File: src/rtl/seq_signed_divider.sv
// seq_signed_divider: restoring signed divider, one quotient bit per enabled cycle.
// Define DIV_ZERO_DETECT_EN for a div_zero flag and Q=all ones, R=A when B=0.
module seq_signed_divider #(
  parameter int width = 8
) (
  input  logic             clk,
  input  logic             rst_n,
  input  logic             en,
  input  logic             start,
  input  logic [width-1:0] A,
  input  logic [width-1:0] B,
  output logic             busy,
  output logic             done,
  output logic [width-1:0] Q,
  output logic [width-1:0] R
`ifdef DIV_ZERO_DETECT_EN
  ,
  output logic             div_zero
`endif
);

  localparam int CW = $clog2(width);

  typedef enum logic [1:0] {
    IDLE,
    CALC,
    FINISH
  } state_t;

  state_t r_state;
  state_t w_next;

  logic [width-1:0] r_rem;
  logic [width-1:0] r_quo;
  logic [width-1:0] r_dvsr;
  logic [width-1:0] r_q;
  logic [width-1:0] r_r;
  logic [CW-1:0]    r_cnt;
  logic             r_sa;
  logic             r_sb;
  logic             r_busy;
  logic             r_done;
`ifdef DIV_ZERO_DETECT_EN
  logic             r_dz;
`endif

  logic [width:0]   w_shift;
  logic             w_ge;
  logic [width-1:0] w_sub;
  logic [width-1:0] w_amag;
  logic [width-1:0] w_bmag;
  logic [width-1:0] w_qfin;
  logic [width-1:0] w_rfin;
  logic             w_last;

  assign w_amag  = A[width-1] ? -A : A;
  assign w_bmag  = B[width-1] ? -B : B;
  assign w_shift = {r_rem, r_quo[width-1]};
  assign w_ge    = w_shift >= {1'b0, r_dvsr};
  assign w_sub   = w_shift[width-1:0] - r_dvsr;
  assign w_last  = r_cnt == CW'(width - 1);

`ifdef DIV_ZERO_DETECT_EN
  assign w_qfin = (r_dvsr == '0) ? '1 :
                  ((r_sa ^ r_sb) ? -r_quo : r_quo);
`else
  assign w_qfin = (r_sa ^ r_sb) ? -r_quo : r_quo;
`endif
  // Remainder follows dividend sign; for B=0 this reproduces A.
  assign w_rfin = r_sa ? -r_rem : r_rem;

  // State register, frozen while en is low.
  always_ff @(posedge clk or negedge rst_n) begin
    if (!rst_n) begin
      r_state <= IDLE;
    end else if (en) begin
      r_state <= w_next;
    end
  end

  // Next-state logic: capture, width iterations, sign fix-up.
  always_comb begin
    w_next = r_state;
    unique case (r_state)
      IDLE:    if (start) w_next = CALC;
      CALC:    if (w_last) w_next = FINISH;
      FINISH:  w_next = IDLE;
      default: w_next = IDLE;
    endcase
  end

  // Datapath: operand capture, restoring step, result registers.
  always_ff @(posedge clk or negedge rst_n) begin
    if (!rst_n) begin
      r_rem  <= '0;
      r_quo  <= '0;
      r_dvsr <= '0;
      r_q    <= '0;
      r_r    <= '0;
      r_cnt  <= '0;
      r_sa   <= 1'b0;
      r_sb   <= 1'b0;
      r_busy <= 1'b0;
      r_done <= 1'b0;
`ifdef DIV_ZERO_DETECT_EN
      r_dz   <= 1'b0;
`endif
    end else if (en) begin
      r_done <= 1'b0;
      unique case (r_state)
        IDLE: begin
          if (start) begin
            r_rem  <= '0;
            r_quo  <= w_amag;
            r_dvsr <= w_bmag;
            r_sa   <= A[width-1];
            r_sb   <= B[width-1];
            r_cnt  <= '0;
            r_busy <= 1'b1;
          end
        end
        CALC: begin
          r_rem <= w_ge ? w_sub : w_shift[width-1:0];
          r_quo <= {r_quo[width-2:0], w_ge};
          r_cnt <= r_cnt + CW'(1);
        end
        FINISH: begin
          r_q    <= w_qfin;
          r_r    <= w_rfin;
          r_done <= 1'b1;
          r_busy <= 1'b0;
`ifdef DIV_ZERO_DETECT_EN
          r_dz   <= r_dvsr == '0;
`endif
        end
        default: ;
      endcase
    end
  end

  assign busy = r_busy;
  assign done = r_done;
  assign Q    = r_q;
  assign R    = r_r;
`ifdef DIV_ZERO_DETECT_EN
  assign div_zero = r_dz;
`endif

endmodule

File: config.mk
export PLATFORM = ihp-sg13g2
export DESIGN_NAME = seq_signed_divider
export DESIGN_NICKNAME = d
export VERILOG_FILES = /design/src/rtl/seq_signed_divider.sv
export SDC_FILE = /design/constraint.sdc
export NUM_CORES = 1
export LEC_CHECK = 0
export BUFFER_PORTS_ARGS = -buffer_cell sg13g2_buf_4
export CAP_MARGIN = 20
export CORE_MARGIN = 20
export CORE_UTILIZATION = 30
export CTS_CLUSTER_DIAMETER = 30
export CTS_CLUSTER_SIZE = 6
export DETAILED_ROUTE_END_ITERATION = 8
export PLACE_DENSITY = 0.46
export SETUP_SLACK_MARGIN = 0.15
export SYNTH_ARGS = -nofsm -noshare
export SYNTH_HDL_FRONTEND = slang
export SYNTH_SLANG_ARGS = --single-unit
File: constraint.sdc
create_clock -name clk -period 1.6 [get_ports clk]
set_clock_uncertainty 0.05 [all_clocks]
set_input_delay 0.4 -clock clk [delete_from_list [all_inputs] [get_ports clk]]
set_output_delay 0.4 -clock clk [all_outputs]
set_load 0.05 [all_outputs]
[Word-level counts from Yosys, hierarchy flattened]
Cells that the tools add are included.
Word-level totals
  flip-flop bits (word level): 49
  bits of input ports: 20
  output and inout port bits: 18
  word-level logic and storage cells: 49
Operators by class
  add/subtract/negate cells: 6
  $lt $le $gt $ge: 1
  equality and inequality tests: 5
  muxes and demuxes: 17
  bitwise gates (word level): 1
  reduce and logical (&&, ||, !) cells: 8
Operator list (number)
  $mux W8: 7
  $neg A8 Y8: 4
  $pmux W8 S2: 2
  $reduce_and A3 Y1: 4
  $ge A9 B8 Y1: 1
  $sub A8 B8 Y8: 1
  $pmux W3 S2: 1
  $mux W2: 2
  $ne A2 B2 Y1 const B: 2
  $pmux W2 S2: 1
  $reduce_bool A2 Y1: 2
  $add A3 B1 Y3 const B: 1
  $eq A3 B3 Y1 const B: 1
  $mux W3: 1
  $eq A2 B1 Y1 const B: 1
  $eq A2 B2 Y1 const B: 1
  $logic_not A2 Y1: 1
  $mux W1: 2
  $pmux W1 S2: 1
  $reduce_and A2 Y1: 1
  $xor A1 B1 Y1: 1

[Logic depth before layout (Yosys ltp)]
Gate-level depths: netlist (run 1).
  depth in word-level cells: 4
  depth in mapped cells: 9
  gate-level depth less buffers: 7

[Least setup slack after synthesis (run 1)]
Ideal clock, no wire load.
  path type: register to register
  start: reg r_rem[4]
  end: reg r_rem[4]
  library setup time: 0.120 ns
  arrival: 1.124 ns
  required time: 1.430 ns
  slack: 0.306 ns
  cell stages (with the launch flop): 9
  buffers on the path: 1
  period minus slack after synthesis: 1.294 ns
  cells stage by stage: dfrbpq_1 > nand2b_1 > nand4_1 > a21o_2 > a22oi_1 > nor2_2 > buf_8 > or4_2 > nand3_1
On the way
  longest elaborated chain between the ends: 3
RTL lines
  from (decl): RTL line 33  | logic [width-1:0] r_rem;
  from (signal assigned): RTL line 123  | r_rem <= w_ge ? w_sub : w_shift[width-1:0];
  $ge A9 B8 Y1: RTL line 59  | assign w_ge = w_shift >= {1'b0, r_dvsr};
  $mux W8: RTL line 123
  $pmux W8 S2: RTL line 110  | unique case (r_state)
No other way between the ends.
A chain may end at the register's enable or synchronous reset.

[Worst setup path in the final report (run 1)]
  start: reg r_rem[0]
  end: reg r_rem[3]
On the way
  longest elaborated chain between the ends: 3
  elaborated cells on any way between the ends: 4
  classes of those cells: 1 x add/sub; 1 x order compare; 2 x mux
RTL lines (RTL line)
  $sub A8 B8 Y8 / $ge A9 B8 Y1 (equally long branches): 60, 59
  $mux W8 *: 123
  $pmux W8 S2 *: 110
Mark *: on every way between the ends. The rest lies on a longest branch, timed or not.

==> results of run 1 <==
placed cells by master, fill, tap and decap left out, types with 2 or more instances in the layout:
cell type | netlist | routed
nand2b_2 | 2 | 3
nand3_1 | 12 | 12
nand4_1 | 7 | 7
a21oi_1 | 23 | 23
or4_2 | 4 | 4
nor4_1 | 2 | 2
nor2_1 | 25 | 25
buf_2 | 0 | 6
a221oi_1 | 5 | 5
buf_1 | 9 | 37
nor2b_1 | 13 | 13
xor2_1 | 14 | 14
a22oi_1 | 6 | 6
dfrbpq_1 | 49 | 44
o21ai_1 | 35 | 35
dfrbpq_2 | 0 | 5
buf_4 | 4 | 47
mux2_1 | 5 | 5
nand2b_1 | 11 | 10
inv_1 | 18 | 25
and3_1 | 4 | 4
or2_1 | 2 | 2
xnor2_1 | 20 | 20
and2_1 | 3 | 3
nor3_1 | 9 | 9
a21o_1 | 9 | 9
nand2_1 | 38 | 38
layer usage:
layer / share of wire (%) / wire length [um] / GRT usage [%] / up-vias
Metal1: - / - / - / 1361
Metal2: 50 / 5080 / 10.6 / 1121
Metal3: 50 / 5030 / 8.31 / 11
Metal4: 0.19 / 19 / 0 / 2
Metal5: 0.059 / 6 / 0 / -
power by group:
group	internal (mW)	switching [mW]
sequential	2.32	0.286
combinational	1.02	1.21
clock	0.221	0.285
repair_timing:
item	4_1_cts	5_1_grt
endpoints found under the setup margin	0	7
gates resized for setup	0	9
setup buffers	0	5
hold buffers	0	0
worst max-delay path: cells and delay by family, from the launching register on:
family / cells / cell delay, ps
buf+inv: 1 / 90
compound gates: 3 / 350
simple gates: 4 / 510
flops: 1 / 240
worst paths after layout:
check	startpoint	end	cells after the start	slack, ps
min	R[2]	R[2]	2	240
max	r_rem[0]	r_rem[3]	8	240
min in group asynchronous	rst_n	Q[6]	1	320
max reg2reg	r_rem[0]	r_rem[3]	8	240
max in group asynchronous	rst_n	r_dvsr[2]	3	790
min reg2reg	R[2]	R[2]	2	240
stage by stage:
stage               worst slack [ps]  util [%]  hold WS, ps  cell area (um2)
floorplan                        306         -          220             5300
global placement                 163      34.9          225             5950
detailed placement               153      34.9          228             5950
CTS                              163      35.9          243             6120
global route                     143      36.3          254             6190
finish                           235      36.3          237             6190
cell families after synthesis:
logic type             after synthesis
buffers and inverters               34
AO/OA/AOI/OAI                       79
XOR/XNOR                            34
multiplexers                         5
AND/OR/NAND/NOR                    138
flip-flops                          49
sequential cells by signal (all words and copies together) (netlist names):
name	flops
Q	8
R	8
busy	1
done	1
r_cnt	3
r_dvsr	8
r_quo	8
r_rem	8
r_sa	1
r_sb	1
r_state	2
area by class of cell:
type	count	area share (%)
clock buffer	9	2.11
timing repair buffer	82	14.5
sequential	49	38.9
clock inverter	7	0.616
multi-input combinational	256	42.2
inverter	18	1.58
==> impl_metrics.env, run 1 <==
export IMPL_die_area_um2=29900
export IMPL_drc_errors=0
export IMPL_maxCapViolCount=0
export IMPL_synthTopCellsByArea="dfrbpq_1 45%, o21ai_1 6.0%, xnor2_1 5.5%"
export IMPL_h_tree_depth=3
export IMPL_ys_warn_count=1
export IMPL_core_area_um2=17000
export IMPL_routed_wl_mm=10.1
export IMPL_tns_ps=0
export IMPL_timing_hold_violations_final=0
export IMPL_first_pass_iters=4
export IMPL_cellPowerDensity_nw_per_um2=863
export IMPL_path_clk_slew_ps=50
export IMPL_cp_required_ps=1670
export IMPL_antenna_found_initial=0
export IMPL_drive_gt1_share_pct=16.6
export IMPL_period_share_pct=85.3
export IMPL_clock_sinks=49
export IMPL_multi_input_area_um2=2610
export IMPL_cts_root_buf="buf_4"
export IMPL_fmax_ghz=0.733
export IMPL_num_antenna_cells=0
export IMPL_synth_comb_area_leader="simple AND/OR/NAND/NOR gates"
export IMPL_worstPathCellList="nor2b_1, a221oi_1, a21o_2, a22oi_1, nor2_2, buf_8, or4_2, nand4_1"
export IMPL_drv_fanout=0
export IMPL_die_x_um=173
export IMPL_slowest_delay_ps=240
export IMPL_rows=34
export IMPL_vdd_drop_max_uv=8400
export IMPL_clockBufferDepth=2
export IMPL_grt_setup_unrepaired="true"
export IMPL_synthTopCellsByCount="49 x dfrbpq_1, 38 x nand2_1, 35 x o21ai_1"
export IMPL_synth_top_cell_by_area="dfrbpq_1"
export IMPL_cp_start_kind="flip-flop"
export IMPL_num_fill_cells=1130
export IMPL_io_buffers=37
export IMPL_place_hpwl_mm=8.08
export IMPL_avgViaCountPerCell=5.93
export IMPL_grt_pass1_vias=2547
export IMPL_drt_iter0_markers=54
export IMPL_finalWeightedCongestion=0.493
export IMPL_synthCells=339
export IMPL_synthMostInstantiatedCell="dfrbpq_1"
export IMPL_synth_seq_area_share_pct=45.3
export IMPL_synth_compound_gate_area_share_pct=15.0
export IMPL_nNetsFinal=436
export IMPL_regArea_um2=2410
export IMPL_netlist_area_leader_share_pct=45.3
export IMPL_setup_viol_count_final=0
export IMPL_min_path_type="reg -> reg"
export IMPL_ios=38
export IMPL_synth_fp_nets=359
export IMPL_endpoint_kind="flip-flop"
export IMPL_synth_distinct_cells=33
export IMPL_wire_per_inst_um=24.1
export IMPL_yosys_area_share_simple_pct=23.2
export IMPL_grt_overflow=0
export IMPL_cp_slowest_cell="dfrbpq_1"
export IMPL_synthXorXnorAreaFrac_pct=9.31
export IMPL_cts_tree="done"
export IMPL_crit_fanout=7
export IMPL_grt_pass1_wl_mm=15.9
export IMPL_cts_made_buffers=9
export IMPL_initial_core_util_pct=31.1
export IMPL_synth_mux_area_share_pct=1.71
export IMPL_final_antenna_net_count=0
export IMPL_slew_limit_headroom_pct=91.4
export IMPL_dp_cells=400
export IMPL_synth_ff_type="dfrbpq_1"
export IMPL_taps=0
export IMPL_p_total_mw=5.34
export IMPL_criticalPathCategory="reg -> reg"
export IMPL_worst_pin_slew_ps=216
export IMPL_cp_arrival_ps=1430
export IMPL_outcome="complete, no violations"
export IMPL_synth_seq_cells=49
export IMPL_grt_max_degree=9
export IMPL_groute_usage_overall_pct=4.68
export IMPL_area_growth_pct=16.7
export IMPL_clk_latency_ps=240
export IMPL_synth_avg_cell_area_um2=15.6
export IMPL_final_cells=421
export IMPL_die_h_um=173
export IMPL_drv_slew=0
export IMPL_via_count=2495
export IMPL_leakage_nw=700
export IMPL_synthesis_area_um2=5300
export IMPL_period_needed_ps=1360
Note: power is estimated with default switching activity, not from simulation.
==> run 2, diff against run 1 <==
CELL_PAD_IN_SITES_DETAIL_PLACEMENT = 2   (was default)
CELL_PAD_IN_SITES_GLOBAL_PLACEMENT = 2   (was default)
PLACE_DENSITY = 0.65   (was 0.46)
==> run 2 against run 1 <==
Clock-buffer cell count is the same; register-to-register slack gained 20 ps; utilization shrank 0.19 points; largest cell class unchanged; critical path depth is the same; sequential power is essentially flat; fmax grew 1.3%; non-clock buffer count is the same.
==> impl_metrics.env, run 2 (synthesis gave the netlist of run 1 again) <==
export IMPL_outcome="complete, no violations"
export IMPL_via_count=2516
export IMPL_clk_latency_ps=230
export IMPL_endpoint_kind="flip-flop"
export IMPL_area_growth_pct=16.1
export IMPL_initial_core_util_pct=31.1
export IMPL_cp_arrival_ps=1410
export IMPL_num_antenna_cells=0
export IMPL_ios=38
export IMPL_layout_common_cells="46 x dfrbpq_1, 46 x buf_4, 39 x buf_1, 38 x nand2_1, 35 x o21ai_1"
export IMPL_groute_usage_overall_pct=5.13
export IMPL_die_x_um=173
export IMPL_leakage_nw=698
export IMPL_cts_hold_buf=0
export IMPL_grt_max_degree=9
export IMPL_drv_fanout=0
export IMPL_multi_input_area_um2=2610
export IMPL_timing_hold_violations_final=0
export IMPL_nNetsFinal=436
export IMPL_drc_errors=0
export IMPL_drive_gt1_share_pct=15.4
export IMPL_tns_ps=0
export IMPL_clock_sinks=49
export IMPL_place_hpwl_mm=9.11
export IMPL_cp_start_kind="flip-flop"
export IMPL_cts_root_buf="buf_4"
export IMPL_period_needed_ps=1350
export IMPL_cp_required_ps=1660
export IMPL_drt_iter0_markers=75
export IMPL_drv_slew=0
export IMPL_routed_wl_mm=11.1
export IMPL_rows=34
export IMPL_fmax_ghz=0.742
export IMPL_crit_fanout=7
export IMPL_h_tree_depth=3
export IMPL_p_total_mw=5.31
export IMPL_grt_pass1_wl_mm=18.0
export IMPL_antenna_found_initial=0
export IMPL_die_area_um2=29900
export IMPL_period_share_pct=84.2
export IMPL_io_buffers=37
export IMPL_vdd_drop_max_uv=10900
export IMPL_avgViaCountPerCell=5.98
export IMPL_first_pass_iters=4
export IMPL_path_clk_slew_ps=50
export IMPL_grt_pass1_vias=2882
export IMPL_num_fill_cells=1183
export IMPL_wire_per_inst_um=26.4
export IMPL_maxCapViolCount=0
export IMPL_cellPowerDensity_nw_per_um2=863
export IMPL_grt_overflow=0
export IMPL_grt_setup_unrepaired="false"
export IMPL_criticalPathCategory="reg -> reg"
export IMPL_clockBufferDepth=2
export IMPL_cts_made_buffers=9
export IMPL_min_path_type="reg -> reg"
export IMPL_final_antenna_net_count=0
export IMPL_finalWeightedCongestion=0.487
export IMPL_core_area_um2=17000
export IMPL_taps=0
export IMPL_cts_tree="done"
export IMPL_setup_viol_count_final=0
export IMPL_regArea_um2=2410
export IMPL_die_h_um=173
export IMPL_slew_limit_headroom_pct=90.5
export IMPL_worst_pin_slew_ps=238
run 2: cell types whose count changed in the layout (fill, tap and decap cells not counted):
cell      change
buf_4         -1
dfrbpq_2      -2
buf_8         -1
dfrbpq_1      +2
nand2b_2      -1
nand2b_1      +1
buf_1         +2
run 2: repair_timing:
| action | CTS | global route |
|---|---|---|
| endpoints found under the hold margin | 0 | 0 |
| gates resized for setup | 0 | 5 |
| setup endpoints to repair | 0 | 5 |
| setup buffers | 0 | 1 |
run 2: final cells by class:
| class | count | area share (%) |
|---|---|---|
| clock buffer | 9 | 2.12 |
| clock inverter | 7 | 0.619 |
| inverter | 18 | 1.59 |
| multi-input combinational | 256 | 42.4 |
| sequential | 49 | 39.1 |
| timing repair buffer | 82 | 14.2 |
run 2: final timing paths:
path | start | end | slack, ps | cells past startpoint
setup / recovery | r_rem[3] | r_rem[1] | 250 | 8
hold / removal | R[2] | R[2] | 240 | 2
setup reg to reg | r_rem[3] | r_rem[1] | 250 | 8
hold reg to reg | R[2] | R[2] | 240 | 2
max in group asynchronous | rst_n | r_dvsr[4] | 740 | 3
min in group asynchronous | rst_n | r_quo[5] | 480 | 2
run 2: metal layers:
metal	track usage [%]	routed length, um	vias to the layer above
Metal3	8.67	5280	4
Metal1	-	-	1364
Metal2	12.2	5830	1148
Metal4	0	9	0
Metal5	0	0	-
run 2: metrics by stage:
stage	cells	worst slack [ps]	area, um2	hold slack [ps]	util, %
after CTS	420	198	6140	247	36.1
after floorplan	339	306	5300	220	-
final	421	252	6150	240	36.1
after global placement	404	115	5970	227	35.1
after global routing	421	152	6150	259	36.1
after detailed placement	404	88.0	5970	231	35.1
run 2: critical path, stage by stage (launching register included):
cell and delay (ps):
dfrbpq_2 210, nand2b_2 110, nand4_1 110, a21o_2 170
a22oi_1 100, nor2_2 60, buf_2 110, or4_2 250
nand4_1 50
run 2: power by group:
part | internal [mW] | switching, mW
Sequential | 2.32 | 0.279
Combinational | 0.962 | 1.24
Clock | 0.221 | 0.287
==> run 3, diff against run 2 <==
clock period = 1.3 ns   (was 1.6 ns; I/O delays follow)
==> run 3 against run 2 <==
Worst hold slack lost 2.9 ps; the run now ends with negative setup slack unresolved; worst setup slack worse by 310 ps; via count grew 5.8%; largest power group is now combinational cells; register-to-register slack lost 310 ps.
==> impl_metrics.env, run 3 (synthesis gave the netlist of run 1 again) <==
export IMPL_outcome="finished with violations"
export IMPL_failed_checks="negative setup slack"
export IMPL_routed_wl_mm=12.0
export IMPL_drc_errors=0
export IMPL_dp_cells=431
export IMPL_multi_input_area_um2=2690
export IMPL_io_buffers=37
export IMPL_dpl_cell_area_um2=6290
export IMPL_criticalPathCategory="reg -> reg"
export IMPL_fin_util_pct=38.9
export IMPL_period_share_pct=104
export IMPL_power_frac_comb_pct=46.6
export IMPL_cp_required_ps=1360
export IMPL_slew_limit_headroom_pct=91.5
export IMPL_grt_max_degree=9
export IMPL_num_antenna_cells=0
export IMPL_cts_hold_buf=0
export IMPL_fmax_ghz=0.739
export IMPL_avgViaCountPerCell=5.84
export IMPL_power_switching_mw=2.43
export IMPL_tns_ps=-171
export IMPL_timing_hold_violations_final=0
export IMPL_endpoint_kind="flip-flop"
export IMPL_maxCapViolCount=0
export IMPL_min_path_type="reg -> reg"
export IMPL_drt_iter0_markers=78
export IMPL_p_clk_share_pct=8.8
export IMPL_regArea_um2=2410
export IMPL_cts_made_buffers=9
export IMPL_drive_gt1_share_pct=23.2
export IMPL_p_seq_share_pct=44.7
export IMPL_final_cell_area_um2=6630
export IMPL_clock_sinks=49
export IMPL_ios=38
export IMPL_taps=0
export IMPL_first_pass_iters=4
export IMPL_layout_setup_ws_ps=-52.7
export IMPL_grt_overflow=0
export IMPL_die_x_um=173
export IMPL_wire_per_inst_um=26.3
export IMPL_antenna_found_initial=0
export IMPL_crit_fanout=8
export IMPL_cellPowerDensity_nw_per_um2=1070
export IMPL_layout_common_cells="51 x buf_4, 51 x buf_1, 44 x dfrbpq_1, 36 x nand2_1, 35 x o21ai_1"
export IMPL_clockBufferDepth=2
export IMPL_setup_viol_count_final=5
export IMPL_cp_start_kind="flip-flop"
export IMPL_p_int_mw=4.70
export IMPL_cts_tree="done"
export IMPL_via_count=2662
export IMPL_final_cells=456
export IMPL_fin_hold_ws_ps=237
export IMPL_nNetsFinal=471
export IMPL_period_needed_ps=1350
export IMPL_vdd_drop_max_uv=10600
export IMPL_drv_slew=0
export IMPL_drv_fanout=0
export IMPL_initial_core_util_pct=31.1
export IMPL_cp_arrival_ps=1420
export IMPL_groute_usage_overall_pct=5.44
export IMPL_final_antenna_net_count=0
export IMPL_leakage_nw=671
export IMPL_finalWeightedCongestion=0.490
export IMPL_p_sw_share_pct=34.1
export IMPL_grt_pass1_vias=2980
export IMPL_place_hpwl_mm=9.80
export IMPL_path_clk_slew_ps=50
export IMPL_hp_start="R[7]"
export IMPL_rows=34
export IMPL_grt_setup_unrepaired="true"
export IMPL_reg2reg_from="r_dvsr[1]"
export IMPL_num_fill_cells=1197
export IMPL_clk_latency_ps=230
export IMPL_cts_root_buf="buf_4"
export IMPL_worst_pin_slew_ps=214
export IMPL_crit_start="r_dvsr[1]"
export IMPL_area_growth_pct=25.1
export IMPL_die_h_um=173
export IMPL_grt_pass1_wl_mm=18.8
export IMPL_h_tree_depth=3
export IMPL_die_area_um2=29900
export IMPL_core_area_um2=17000
## run 3: cell count changes in the layout (fill, tap and decap cells not counted), sizes merged
cell	before	now
buf	91	126
## run 3: final cells by class
| cell class | instances | area share [%] |
|---|---|---|
| Sequential cell | 49 | 36.3 |
| Inverter | 18 | 1.48 |
| Multi-Input combinational cell | 256 | 40.5 |
| Clock buffer | 9 | 1.97 |
| Timing Repair Buffer | 117 | 19.2 |
| Clock inverter | 7 | 0.575 |
## run 3: repair_timing
action                     CTS  global route
setup endpoints to repair   13            34
pin swaps                   13            13
setup buffers                4             5
resized for setup           12            13
## run 3: path summary, 6_finish.rpt
| kind | end | slack, ps | depth (start not counted) |
|---|---|---|---|
| setup reg to reg | r_rem[4] | -50 | 11 |
| min in group asynchronous | r_cnt[0] | 270 | 1 |
| hold / removal | R[7] | 240 | 2 |
| setup / recovery | r_rem[4] | -50 | 11 |
| max in group asynchronous | Q[0] | 560 | 3 |
| hold reg to reg | R[7] | 240 | 2 |
## run 3: metrics by stage
step / power [mW] / worst slack (ps)
CTS: 7.01 / -39.9
floorplan: 5.20 / 26.9
detailed placement: 6.26 / -46.3
finish: 7.12 / -52.7
global route: 7.62 / -148
global placement: 6.17 / -35.6
## run 3: per-layer routing
metal | GRT usage [%] | part of all wire, % | vias up | routed length (um)
Metal1 | - | - | 1426 | -
Metal2 | 12.7 | 52 | 1226 | 6210
Metal3 | 9.40 | 48 | 10 | 5780
Metal4 | 0 | 0.17 | 0 | 21
Metal5 | 0 | 0 | - | 0
## run 3: power groups by stage
stage,Clock (mW),Combinational (mW),Sequential (mW)
2_1_floorplan,0,1.82,3.38
3_3_place_gp,0,2.97,3.20
3_5_place_dp,0,3.05,3.21
4_1_cts,0.657,3.16,3.19
5_1_grt,0.716,3.65,3.25
6_report,0.623,3.31,3.18
## run 3: worst max-delay path, stage by stage, from the launching register on
cell	delay, ps
dfrbpq_2	200
buf_2	80
nor2b_2	60
a221oi_1	50
buf_1	90
a21o_2	130
a22oi_1	100
nor2_2	60
buf_8	90
buf_1	70
or4_2	200
nand3_1	40
